### src/rtl/cnn_fm_reader.sv
// cnn_fm_reader
//   Streams the CNN output feature-map buffer to the host/DMA side once the
//   conv engine is finished. A start pulse launches one raster scan in
//   map/row/col order over a sync RAM with 1-cycle read latency. Read data
//   lands in a 2-entry skid FIFO whose head drives a valid/ready stream.
//
// Ports
//   clk_i      clock, rising edge
//   reset_i    synchronous active-low reset
//   start_i    one-cycle pulse, begins a full readout (ignored unless idle)
//   rd_en_o    buffer read enable
//   rd_addr_o  buffer address = (m*R_p + row)*C_p + col
//   rd_data_i  buffer data, valid the cycle after rd_en_o
//   data_o     stream data (registered FIFO head)
//   valid_o    stream valid (registered, independent of ready_i)
//   ready_i    stream ready
//   last_o     marks the final element of the scan
//   busy_o     high while a readout is in progress, through the done pulse
//   done_o     one-cycle pulse on the handshake of the final element
//
// Optional feature macro: CNN_FM_READER_RELU_EN
//   When defined, elements with the sign bit set are stored as all-zero at
//   FIFO push (so -0.0 also becomes +0.0). Timing is unchanged.

module cnn_fm_reader #(
    parameter int M_p      = 4,
    parameter int R_p      = 16,
    parameter int C_p      = 16,
    parameter int WIDTH_p  = 32,
    parameter int ADDR_W_p = (M_p * R_p * C_p > 1) ? $clog2(M_p * R_p * C_p) : 1
) (
    input  logic                clk_i,
    input  logic                reset_i,
    input  logic                start_i,
    output logic                rd_en_o,
    output logic [ADDR_W_p-1:0] rd_addr_o,
    input  logic [WIDTH_p-1:0]  rd_data_i,
    output logic [WIDTH_p-1:0]  data_o,
    output logic                valid_o,
    input  logic                ready_i,
    output logic                last_o,
    output logic                busy_o,
    output logic                done_o
);

    localparam int MW = (M_p > 1) ? $clog2(M_p) : 1;
    localparam int RW = (R_p > 1) ? $clog2(R_p) : 1;
    localparam int CW = (C_p > 1) ? $clog2(C_p) : 1;

    typedef enum logic [1:0] {IDLE, RUN, DRAIN} state_t;

    state_t              state_q;
    logic [MW-1:0]       m_q;
    logic [RW-1:0]       row_q;
    logic [CW-1:0]       col_q;
    logic [ADDR_W_p-1:0] addr_q;
    logic                inflight_q;
    logic                inflight_last_q;
    logic [1:0]          count_q;
    logic [WIDTH_p-1:0]  fifo_data_q [2];
    logic                fifo_last_q [2];

    logic                xfer;
    logic                col_end, row_end, is_last_addr;
    logic [1:0]          occupancy;
    logic [WIDTH_p-1:0]  push_data;

    assign col_end      = (col_q == CW'(C_p - 1));
    assign row_end      = (row_q == RW'(R_p - 1));
    assign is_last_addr = col_end && row_end && (m_q == MW'(M_p - 1));

    // FIFO slots plus the read still in the RAM pipeline; never exceeds 2.
    assign occupancy = count_q + {1'b0, inflight_q};

    assign valid_o   = (count_q != 2'd0);
    assign data_o    = fifo_data_q[0];
    assign last_o    = valid_o && fifo_last_q[0];
    assign xfer      = valid_o && ready_i;
    assign done_o    = xfer && last_o;
    assign busy_o    = (state_q != IDLE);
    assign rd_addr_o = addr_q;

    // A pop this cycle frees a slot, so a read may issue even when the
    // FIFO and pipeline together hold two elements.
    assign rd_en_o = (state_q == RUN) && ((occupancy < 2'd2) || xfer);

`ifdef CNN_FM_READER_RELU_EN
    assign push_data = rd_data_i[WIDTH_p-1] ? '0 : rd_data_i;
`else
    assign push_data = rd_data_i;
`endif

    always_ff @(posedge clk_i) begin
        if (!reset_i) begin
            state_q         <= IDLE;
            m_q             <= '0;
            row_q           <= '0;
            col_q           <= '0;
            addr_q          <= '0;
            inflight_q      <= 1'b0;
            inflight_last_q <= 1'b0;
            count_q         <= 2'd0;
            for (int i = 0; i < 2; i++) begin
                fifo_data_q[i] <= '0;
                fifo_last_q[i] <= 1'b0;
            end
        end else begin
            inflight_q      <= rd_en_o;
            inflight_last_q <= is_last_addr;

            case (state_q)
                IDLE: begin
                    if (start_i) begin
                        state_q <= RUN;
                        m_q     <= '0;
                        row_q   <= '0;
                        col_q   <= '0;
                        addr_q  <= '0;
                    end
                end
                RUN: begin
                    if (rd_en_o) begin
                        addr_q <= addr_q + ADDR_W_p'(1);
                        if (col_end) begin
                            col_q <= '0;
                            if (row_end) begin
                                row_q <= '0;
                                m_q   <= m_q + MW'(1);
                            end else begin
                                row_q <= row_q + RW'(1);
                            end
                        end else begin
                            col_q <= col_q + CW'(1);
                        end
                        if (is_last_addr)
                            state_q <= DRAIN;
                    end
                end
                DRAIN: begin
                    if (done_o)
                        state_q <= IDLE;
                end
                default: state_q <= IDLE;
            endcase

            // Skid FIFO, slot 0 is the registered stream head.
            case ({inflight_q, xfer})
                2'b10: begin
                    if (count_q == 2'd0) begin
                        fifo_data_q[0] <= push_data;
                        fifo_last_q[0] <= inflight_last_q;
                    end else begin
                        fifo_data_q[1] <= push_data;
                        fifo_last_q[1] <= inflight_last_q;
                    end
                    count_q <= count_q + 2'd1;
                end
                2'b01: begin
                    fifo_data_q[0] <= fifo_data_q[1];
                    fifo_last_q[0] <= fifo_last_q[1];
                    count_q        <= count_q - 2'd1;
                end
                2'b11: begin
                    if (count_q == 2'd1) begin
                        fifo_data_q[0] <= push_data;
                        fifo_last_q[0] <= inflight_last_q;
                    end else begin
                        fifo_data_q[0] <= fifo_data_q[1];
                        fifo_last_q[0] <= fifo_last_q[1];
                        fifo_data_q[1] <= push_data;
                        fifo_last_q[1] <= inflight_last_q;
                    end
                end
                default: ;
            endcase
        end
    end

endmodule

### config.mk
export PLATFORM = asap7
export DESIGN_NAME = cnn_fm_reader
export DESIGN_NICKNAME = d
export VERILOG_FILES = /design/src/rtl/cnn_fm_reader.sv
export SDC_FILE = /design/constraint.sdc
export NUM_CORES = 1
export LEC_CHECK = 0
export ABC_AREA = 1
export ABC_CLOCK_PERIOD_IN_PS = 250
export BUFFER_PORTS_ARGS = -buffer_cell BUFx2_ASAP7_75t_R
export CAP_MARGIN = 0
export CORE_ASPECT_RATIO = 0.5
export CORE_MARGIN = 1.2
export CORE_UTILIZATION = 45
export CORNER = BC
export CTS_CLUSTER_SIZE = 8
export DETAILED_ROUTE_END_ITERATION = 16
export PLACE_DENSITY = 0.65
export SKIP_LAST_GASP = 1
export SLEW_MARGIN = 5
export SYNTH_ARGS = -nofsm -noshare
export SYNTH_HDL_FRONTEND = slang
export SYNTH_SLANG_ARGS = --single-unit
### constraint.sdc
# times in ps, capacitances in fF
create_clock -name clk_i -period 250 [get_ports clk_i]
set_input_delay 25 -clock clk_i [delete_from_list [all_inputs] [get_ports clk_i]]
set_output_delay 25 -clock clk_i [all_outputs]
set_load 0.5 [all_outputs]
==> results of run 1 <==
report_power, final:
| group | internal [W] | total (W) | switching, W |
|---|---|---|---|
| sequential | 0.000639 | 0.000667 | 0.0000272 |
| clock | 0.000157 | 0.000371 | 0.000215 |
| combinational | 0.000178 | 0.000399 | 0.000221 |
| total | 0.000974 | 0.00144 | 0.000463 |
cell type report:
| type | count | area (um^2) | area share |
|---|---|---|---|
| Clock buffer | 10 | 1.36 | 0.0163 |
| Clock inverter | 5 | 0.729 | 0.00874 |
| Inverter | 104 | 4.64 | 0.0556 |
| Multi-Input combinational cell | 366 | 37.8 | 0.453 |
| Sequential cell | 92 | 26.8 | 0.322 |
| Tap cell | 66 | 1.92 | 0.0231 |
| Timing Repair Buffer | 133 | 10.2 | 0.122 |
state kept, by name, indices dropped and copies added, names as in the netlist, 2 cells and up:
| signal | cells |
|---|---|
| col_q | 4 |
| count_q | 2 |
| fifo_data_q | 64 |
| fifo_last_q | 2 |
| m_q | 2 |
| rd_addr_o | 10 |
| row_q | 4 |
| state_q | 2 |
cell usage in the layout, fill, tap and decap left out:
cell type and count:
OA21x2 39, NOR2x1 57, AO221x2 1, XNOR2x2 1, BUFx24 1, BUFx4 9, OAI21x1 7, AND2x4 1
AND4x1 1, AND2x2 5, INVx3 3, INVx1 99, INVx2 4, NAND2x1 59, BUFx2 119, OAI22x1 32
BUFx6f 5, NAND3x1 5, AO21x1 80, AOI21x1 49, DFFHQNx1 92, AND3x1 9, XOR2x2 3, NOR2x2 5
CKINVDCx6p67 1, OR4x1 1, BUFx3 9, OA211x2 2, INVx6 2, AO22x1 2, NAND2x2 5, NOR3x1 2
synth_stat cells (all sizes together):
library cell,instances
AO21,80
AOI21,49
AND3,9
AND4,1
AO221,1
OA211,2
NAND2,64
NAND3,5
OR4,1
XOR2,3
NOR3,2
BUF,67
OA21,39
AND2,6
OAI22,32
INV,104
XNOR2,1
AO22,2
OAI21,7
DFFHQN,92
NOR2,62
critical path: stages (launching register included):
cell	delay [ps]
DFFHQNx1	50
INVx2	16
NOR2x2	22
INVx1	26
NOR2x2	22
BUFx2	19
cell families (layout without fill, tap and decap cells):
group / after synthesis / in the layout
flops: 92 / 92
compound gates: 212 / 212
buf+inv: 171 / 252
xor+xnor: 4 / 4
simple gates: 150 / 150
through the flow:
| stage | hold slack [ps] | power (W) |
|---|---|---|
| after floorplan | 29.1 | 0.00104 |
| after global placement | 35.7 | 0.00108 |
| after detailed placement | 35.9 | 0.00108 |
| after CTS | 0.219 | 0.00145 |
| after global routing | 0.102 | 0.00148 |
| final | 1.88 | 0.00144 |
path summary, 6_finish.rpt:
| path | end | cells after the start |
|---|---|---|
| worst max-delay path | rd_en_o | 5 |
| worst min-delay path | fifo_data_q[0][59]$_DFFE_PP_ | 4 |
| worst max register to register | fifo_data_q[0][51]$_DFFE_PP_ | 5 |
| worst min register to register | fifo_data_q[0][40]$_DFFE_PP_ | 1 |
layer usage:
metal  part of all wire  up-vias  GRT usage  routed length, um
M5                0.044        0     0.0222                 58
M6                    0        0          0                  0
M2                 0.44     2746      0.160                582
M7                    0        -          0                  0
M3                 0.46      175      0.135                609
M4                0.057       59     0.0234                 76
M1                    -     2143          -                  -
==> flow_metrics.env, run 1 <==
export IMPL_layout_nets=742
export IMPL_gp_congestion=0.508
export IMPL_postCtsSetupBuffers=0
export IMPL_initial_core_util=0.463
export IMPL_r2r_slack_ps=39
export IMPL_dp_final_hpwl_um=919
export IMPL_cp_max_fo=10
export IMPL_place_area_um2=78.7
export IMPL_report_final_slew_viol_count=0
export IMPL_grt_pass1_vias=5000
export IMPL_fin_skew_ps=3.97
export IMPL_grt_start_max_net_pins=57
export IMPL_cts_resized=0
export IMPL_avgSynthCellArea_um2=0.119
export IMPL_arrival_ps=206
export IMPL_ys_types=29
export IMPL_synth_compound_area_share=0.305
export IMPL_cts_sinks=92
export IMPL_cts_reportedPaths_clkPinSlew_ps=23
export IMPL_grt_overflow=0
export IMPL_wl_um=1330
export IMPL_n_fill_cell=887
export IMPL_ant_nets=0
export IMPL_critPathKind="flip-flop to output port"
export IMPL_pin_count=83
export IMPL_die_height_um=11.5
export IMPL_firstDrtPassIters=3
export IMPL_ys_seq_elements=92
export IMPL_layout_drive_gt1_share=0.303
export IMPL_drv_cap=0
export IMPL_yosys_area_share_simple=0.190
export IMPL_cts_htree_levels=3
export IMPL_grt_total_usage=0.0701
export IMPL_hp_class="input pin to flip-flop"
export IMPL_vias=5123
export IMPL_grt_pass1_wl_um=2240
export IMPL_numPortBuffers=82
export IMPL_design_area_um2=83.4
export IMPL_clock_latency_ps=49
export IMPL_critPathLaunchType="flip-flop"
export IMPL_fin_crit_ps=231
export IMPL_post_route_drc_count=0
export IMPL_fmax_mhz=4330
export IMPL_tns_ps=0
export IMPL_fp_row_count=33
export IMPL_synth_nets=665
export IMPL_final_setup_viol_count=0
export IMPL_final_util=0.516
export IMPL_post_place_ws_ps=39.9
export IMPL_worst_slew_pin_slew_ps=119
export IMPL_cts_root_buf="BUFx4"
export IMPL_finalHoldViolCount=0
export IMPL_diodes=0
export IMPL_cp_required_ps=225
export IMPL_fin_crit_sh=0.924
export IMPL_wl_per_cell_um=1.71
export IMPL_dp_cells=724
export IMPL_hp_start="rd_data_i[27]"
export IMPL_syn_area_um2=74.8
export IMPL_dieWidth_um=20.6
export IMPL_yosys_warnings=1
export IMPL_routed_via_density=6.60
export IMPL_hold_buffers=36
export IMPL_area_delta_synth_final_pct=11.5
export IMPL_rsz0062_at_grt="no"
export IMPL_outcome="finished clean"
export IMPL_end_kind="output port"
export IMPL_synth_comb_area_leader="compound AO/OA/AOI/OAI gates"
export IMPL_cts_buffers=9
export IMPL_fin_ws_ps=19.1
export IMPL_clk_path_buf_depth=2
export IMPL_drt_iter0_markers=105
export IMPL_yosys_area_share_adder=0
export IMPL_synth_area_leaders="DFFHQNx1 36%, AO21x1 9.4%, AOI21x1 7.6%"
export IMPL_yosys_area_top_type_share=0.358
export IMPL_slew_headroom=0.630
export IMPL_yosys_area_share_xor_xnor=0.00857
export IMPL_cts_tree="done"
export IMPL_worst_ir_drop_vdd_mv=4.09
export IMPL_synth_cells=629
export IMPL_total_leakage_power_nw=47.8
export IMPL_power_density_mw_per_mm2=17200
export IMPL_startpoint="state_q[1]$_SDFFE_PN0P_"
export IMPL_coreArea_um2=162
export IMPL_dieArea_um2=238
export IMPL_r2r_start="inflight_q$_SDFF_PN0_"
export IMPL_ys_seq_area_frac=0.358
export IMPL_finalNonFillerCells=776
export IMPL_synth_top_area_cell="DFFHQNx1"
Note: power is estimated with default switching activity, not from simulation.
==> inputs of run 2 (changes only) <==
--- a/config.mk
+++ b/config.mk
@@ -14,5 +14,5 @@
 export CORE_UTILIZATION = 45
 export CORNER = BC
-export CTS_CLUSTER_SIZE = 8
+export CTS_CLUSTER_SIZE = 14
 export DETAILED_ROUTE_END_ITERATION = 16
 export PLACE_DENSITY = 0.65
==> constraint.sdc (replaced) <==
# times in ps, capacitances in fF
create_clock -name clk_i -period 250 [get_ports clk_i]
set_input_delay 12.5 -clock clk_i [delete_from_list [all_inputs] [get_ports clk_i]]
set_output_delay 12.5 -clock clk_i [all_outputs]
set_load 0.5 [all_outputs]
==> run 2 against run 1 <==
Against the previous run: die area did not move; critical path depth grew 2; maximum frequency grew 5.9%; via count up 2.6%; largest cell class unchanged; final area grew 2.6%; routed wire length rose by 2.2%; sequential power is essentially flat.
==> flow_metrics.env, run 2 (synthesized netlist as in run 1, its figures left out) <==
export IMPL_dp_final_hpwl_um=894
export IMPL_place_area_um2=78.6
export IMPL_layout_commonest_cell="BUFx2"
export IMPL_critPathKind="flip-flop to flip-flop"
export IMPL_grt_pass1_wl_um=2230
export IMPL_r2r_slack_ps=32
export IMPL_post_place_ws_ps=41.5
export IMPL_mostFrequentLayoutCells="158 x BUFx2, 99 x INVx1, 92 x DFFHQNx1"
export IMPL_arrival_ps=257
export IMPL_layout_drive_gt1_share=0.336
export IMPL_cts_buffers=9
export IMPL_dieWidth_um=20.6
export IMPL_outcome="finished clean"
export IMPL_fin_crit_ps=218
export IMPL_worstReg2RegEnd="fifo_data_q[0][13]$_DFFE_PP_"
export IMPL_cp_max_fo=50
export IMPL_cts_sinks=92
export IMPL_initial_core_util=0.463
export IMPL_multi_input_area_um2=37.8
export IMPL_cts_root_buf="BUFx4"
export IMPL_cts_tree="done"
export IMPL_rsz0062_at_grt="no"
export IMPL_fin_crit_sh=0.872
export IMPL_clock_latency_ps=49
export IMPL_report_final_slew_viol_count=0
export IMPL_fin_skew_ps=3.15
export IMPL_clk_path_buf_depth=2
export IMPL_grt_start_max_net_pins=51
export IMPL_r2r_cells=7
export IMPL_r2r_start="count_q[0]$_SDFFE_PN0P_"
export IMPL_post_route_drc_count=0
export IMPL_routed_via_density=6.48
export IMPL_dieArea_um2=238
export IMPL_worst_ir_drop_vdd_mv=4.47
export IMPL_design_area_um2=85.6
export IMPL_hold_depth=5
export IMPL_wl_um=1360
export IMPL_top_register="fifo_data_q"
export IMPL_final_setup_viol_count=0
export IMPL_tns_ps=0
export IMPL_fin_ws_ps=32.0
export IMPL_cp_required_ps=289
export IMPL_finalHoldViolCount=0
export IMPL_fmax_mhz=4590
export IMPL_min_to="fifo_data_q[0][39]$_DFFE_PP_"
export IMPL_cts_htree_levels=3
export IMPL_grt_total_usage=0.0707
export IMPL_grt_pass1_vias=5091
export IMPL_numPortBuffers=82
export IMPL_pin_count=83
export IMPL_layout_nets=778
export IMPL_hp_start="rd_data_i[7]"
export IMPL_gp_congestion=0.515
export IMPL_wl_per_cell_um=1.67
export IMPL_hp_class="input pin to flip-flop"
export IMPL_power_density_mw_per_mm2=16500
export IMPL_die_height_um=11.5
export IMPL_fp_row_count=33
export IMPL_postCtsSetupBuffers=0
export IMPL_total_leakage_power_nw=49.0
export IMPL_diodes=0
export IMPL_drv_cap=0
export IMPL_coreArea_um2=162
export IMPL_cts_reportedPaths_clkPinSlew_ps=21
export IMPL_worst_slew_pin_slew_ps=92.6
export IMPL_n_fill_cell=892
export IMPL_end_kind="flip-flop"
export IMPL_grt_overflow=0
export IMPL_slew_headroom=0.711
export IMPL_largest_reg_flops=64
export IMPL_firstDrtPassIters=2
export IMPL_critPathLaunchType="flip-flop"
export IMPL_vias=5257
export IMPL_ant_nets=0
export IMPL_area_delta_synth_final_pct=14.3
export IMPL_seq_area_um2=26.8
export IMPL_drt_iter0_markers=164
## run 2: per-stage QoR
stage	std cells	hold slack (ps)	util	total power, W
2_1_floorplan	629	16.6	-	0.00104
3_3_place_gp	723	31.5	0.486	0.00107
3_5_place_dp	723	31.5	0.486	0.00108
4_1_cts	805	0.322	0.527	0.00142
5_1_grt	811	0.0223	0.529	0.00146
6_report	811	1.02	0.529	0.00141
## run 2: timing repair
item                      4_1_cts  5_1_grt
resized for setup               0        0
hold endpoints to repair       72        7
hold buffers                   68        6
## run 2: report_power, final
group / internal [W] / leakage [nW] / switching, W
Combinational: 0.000186 / 32.9 / 0.000220
Clock: 0.000152 / 1.28 / 0.000184
Sequential: 0.000640 / 14.8 / 0.0000297
Total: 0.000979 / 49.0 / 0.000434
## run 2: worst max path at each step
stage,end,startpoint,slack (ps),cells after the start
final,fifo_data_q[0][13]$_DFFE_PP_,count_q[0]$_SDFFE_PN0P_,32,7
after global routing,rd_en_o,state_q[1]$_SDFFE_PN0P_,22,5
after CTS,rd_en_o,state_q[1]$_SDFFE_PN0P_,30,5
after detailed placement,fifo_last_q[0][0]$_DFFE_PP_,count_q[0]$_SDFFE_PN0P_,42,7
after global placement,fifo_last_q[0][0]$_DFFE_PP_,count_q[0]$_SDFFE_PN0P_,44,7
after floorplan,rd_addr_o[7]$_SDFFE_PN0P_,count_q[1]$_SDFFE_PN0P_,63,7
## run 2: critical path: stages, from the launching register on
cell and delay [ps]:
DFFHQNx1 59, AND2x4 28, NOR2x2 12, NOR2x1 15, NAND2x2 12, BUFx6f 28, NOR2x1 19, AOI21x1 12
## run 2: cell type report
type                       count  area share
clock buffer                  13      0.0179
tap                           66      0.0225
sequential                    92       0.314
timing repair buffer         169       0.150
inverter                     104      0.0542
multi-input combinational    366       0.441
clock inverter                 1    0.000852
## run 2: layer usage
layer	track usage	wire length [um]	vias to the layer above	share of wire
M7	0	0	-	0
M4	0.0280	94	64	0.069
M5	0.0227	60	0	0.044
M3	0.139	630	199	0.46
M2	0.155	570	2781	0.42
M6	0	0	0	0
M1	-	-	2213	-
==> inputs of run 3 (changes only) <==
RECOVER_POWER = 50   (was default)
==> run 3 against run 2 <==
Against the previous run: clock-buffer cell count did not move; critical path type unchanged; via count barely moved; maximum frequency fell by 4.4%; highest routed layer unchanged; register-to-register slack got worse by 10 ps; largest cell class unchanged; clock skew rose by 0.13 ps.
==> flow_metrics.env, run 3 (synthesized netlist as in run 1, its figures left out) <==
export IMPL_outcome="finished clean"
export IMPL_critPathKind="flip-flop to flip-flop"
export IMPL_largest_reg_flops=64
export IMPL_diodes=0
export IMPL_arrival_ps=264
export IMPL_grt_pass1_vias=5091
export IMPL_fin_ws_ps=22.0
export IMPL_rsz0062_at_grt="no"
export IMPL_cts_sinks=92
export IMPL_drt_iter0_markers=168
export IMPL_cts_tree="done"
export IMPL_clk_path_buf_depth=2
export IMPL_fin_crit_ps=228
export IMPL_report_final_slew_viol_count=0
export IMPL_slew_headroom=0.649
export IMPL_dieArea_um2=238
export IMPL_die_height_um=11.5
export IMPL_power_density_mw_per_mm2=16500
export IMPL_grt_total_usage=0.0707
export IMPL_post_route_drc_count=0
export IMPL_ant_nets=0
export IMPL_r2r_start="count_q[0]$_SDFFE_PN0P_"
export IMPL_post_place_ws_ps=41.5
export IMPL_grt_start_max_net_pins=51
export IMPL_grt_pass1_wl_um=2230
export IMPL_layout_drive_gt1_share=0.332
export IMPL_wl_per_cell_um=1.67
export IMPL_drv_cap=0
export IMPL_worst_slew_pin_slew_ps=112
export IMPL_cts_root_buf="BUFx4"
export IMPL_cts_resized=0
export IMPL_pin_count=83
export IMPL_routed_via_density=6.48
export IMPL_fin_crit_sh=0.912
export IMPL_initial_core_util=0.463
export IMPL_gp_congestion=0.515
export IMPL_total_leakage_power_nw=48.5
export IMPL_tns_ps=0
export IMPL_fmax_mhz=4390
export IMPL_top_register="fifo_data_q"
export IMPL_clock_latency_ps=49
export IMPL_worstReg2RegEnd="fifo_data_q[0][48]$_DFFE_PP_"
export IMPL_cts_buffers=9
export IMPL_fin_skew_ps=3.28
export IMPL_vias=5259
export IMPL_layout_nets=778
export IMPL_hold_buffers=68
export IMPL_area_delta_synth_final_pct=14.0
export IMPL_cts_htree_levels=3
export IMPL_firstDrtPassIters=2
export IMPL_numPortBuffers=82
export IMPL_coreArea_um2=162
export IMPL_cp_required_ps=286
export IMPL_place_area_um2=78.6
export IMPL_min_to="fifo_data_q[0][39]$_DFFE_PP_"
export IMPL_finalHoldViolCount=0
export IMPL_critPathLaunchType="flip-flop"
export IMPL_hold_depth=5
export IMPL_fin_hold_ws_ps=1.06
export IMPL_final_util=0.528
export IMPL_hp_start="rd_data_i[7]"
export IMPL_hp_class="input pin to flip-flop"
export IMPL_postCtsSetupBuffers=0
export IMPL_fp_row_count=33
export IMPL_design_area_um2=85.3
export IMPL_dieWidth_um=20.6
export IMPL_cts_reportedPaths_clkPinSlew_ps=21
export IMPL_mostFrequentLayoutCells="160 x BUFx2, 100 x INVx1, 92 x DFFHQNx1"
export IMPL_end_kind="flip-flop"
export IMPL_r2r_cells=6
export IMPL_wl_um=1360
export IMPL_dp_final_hpwl_um=894
export IMPL_worst_ir_drop_vdd_mv=4.47
export IMPL_cp_max_fo=28
export IMPL_grt_overflow=0
export IMPL_r2r_slack_ps=22
export IMPL_layout_commonest_cell="BUFx2"
export IMPL_final_setup_viol_count=0
-- run 3: cell types whose count changed in the layout (fill, tap and decap cells not counted) --
cell,previous run,this run
BUFx2,158,160
NOR2x1,57,59
NOR2x2,5,3
AND2x2,5,6
AND2x4,1,0
BUFx3,8,7
BUFx6f,5,4
INVx1,99,100
INVx2,4,3
-- run 3: final cells by class --
cell class	count	area [um^2]
Fill cell	896	76.4
Multi-Input combinational cell	366	37.6
Sequential cell	92	26.8
Timing Repair Buffer	169	12.7
Inverter	104	4.62
Tap cell	66	1.92
Clock buffer	13	1.53
Clock inverter	1	0.0729
-- run 3: how the worst max path moves through the flow --
stage                            startpoint                            to  slack, ps  depth (start not counted)
detailed placement  count_q[0]$_SDFFE_PN0P_   fifo_last_q[0][0]$_DFFE_PP_         42                          7
finish              count_q[0]$_SDFFE_PN0P_  fifo_data_q[0][48]$_DFFE_PP_         22                          6
floorplan           count_q[1]$_SDFFE_PN0P_     rd_addr_o[7]$_SDFFE_PN0P_         63                          7
global route        count_q[0]$_SDFFE_PN0P_  fifo_data_q[0][39]$_DFFE_PP_         14                          6
CTS                 state_q[1]$_SDFFE_PN0P_                       rd_en_o         30                          5
global placement    count_q[0]$_SDFFE_PN0P_   fifo_last_q[0][0]$_DFFE_PP_         44                          7
-- run 3: metal layers --
| metal | wire [um] | share of wire | vias to the layer above | global-route usage |
|---|---|---|---|---|
| M7 | 0 | 0 | - | 0 |
| M6 | 0 | 0 | 0 | 0 |
| M5 | 60 | 0.044 | 0 | 0.0227 |
| M4 | 99 | 0.073 | 64 | 0.0280 |
| M3 | 629 | 0.46 | 212 | 0.139 |
| M2 | 566 | 0.42 | 2770 | 0.155 |
| M1 | - | - | 2213 | - |
-- run 3: critical path, stage by stage (launching register included) --
cell,delay [ps]
DFFHQNx1,58
AND2x2,31
NOR2x1,18
INVx1,13
AO21x1,20
BUFx3,37
OAI22x1,21
-- run 3: power breakdown --
group          internal [W]  total, W  leakage (nW)  switching [W]
logic              0.000184  0.000402          32.5       0.000218
registers          0.000640  0.000670          14.8      0.0000293
clock network      0.000152  0.000337          1.28       0.000184
-- run 3: stage by stage --
stage                     total power (W)  instances
after CTS                         0.00142        805
after global placement            0.00107        723
after floorplan                   0.00104        629
after global routing              0.00146        811
final                             0.00141        811
after detailed placement          0.00108        723
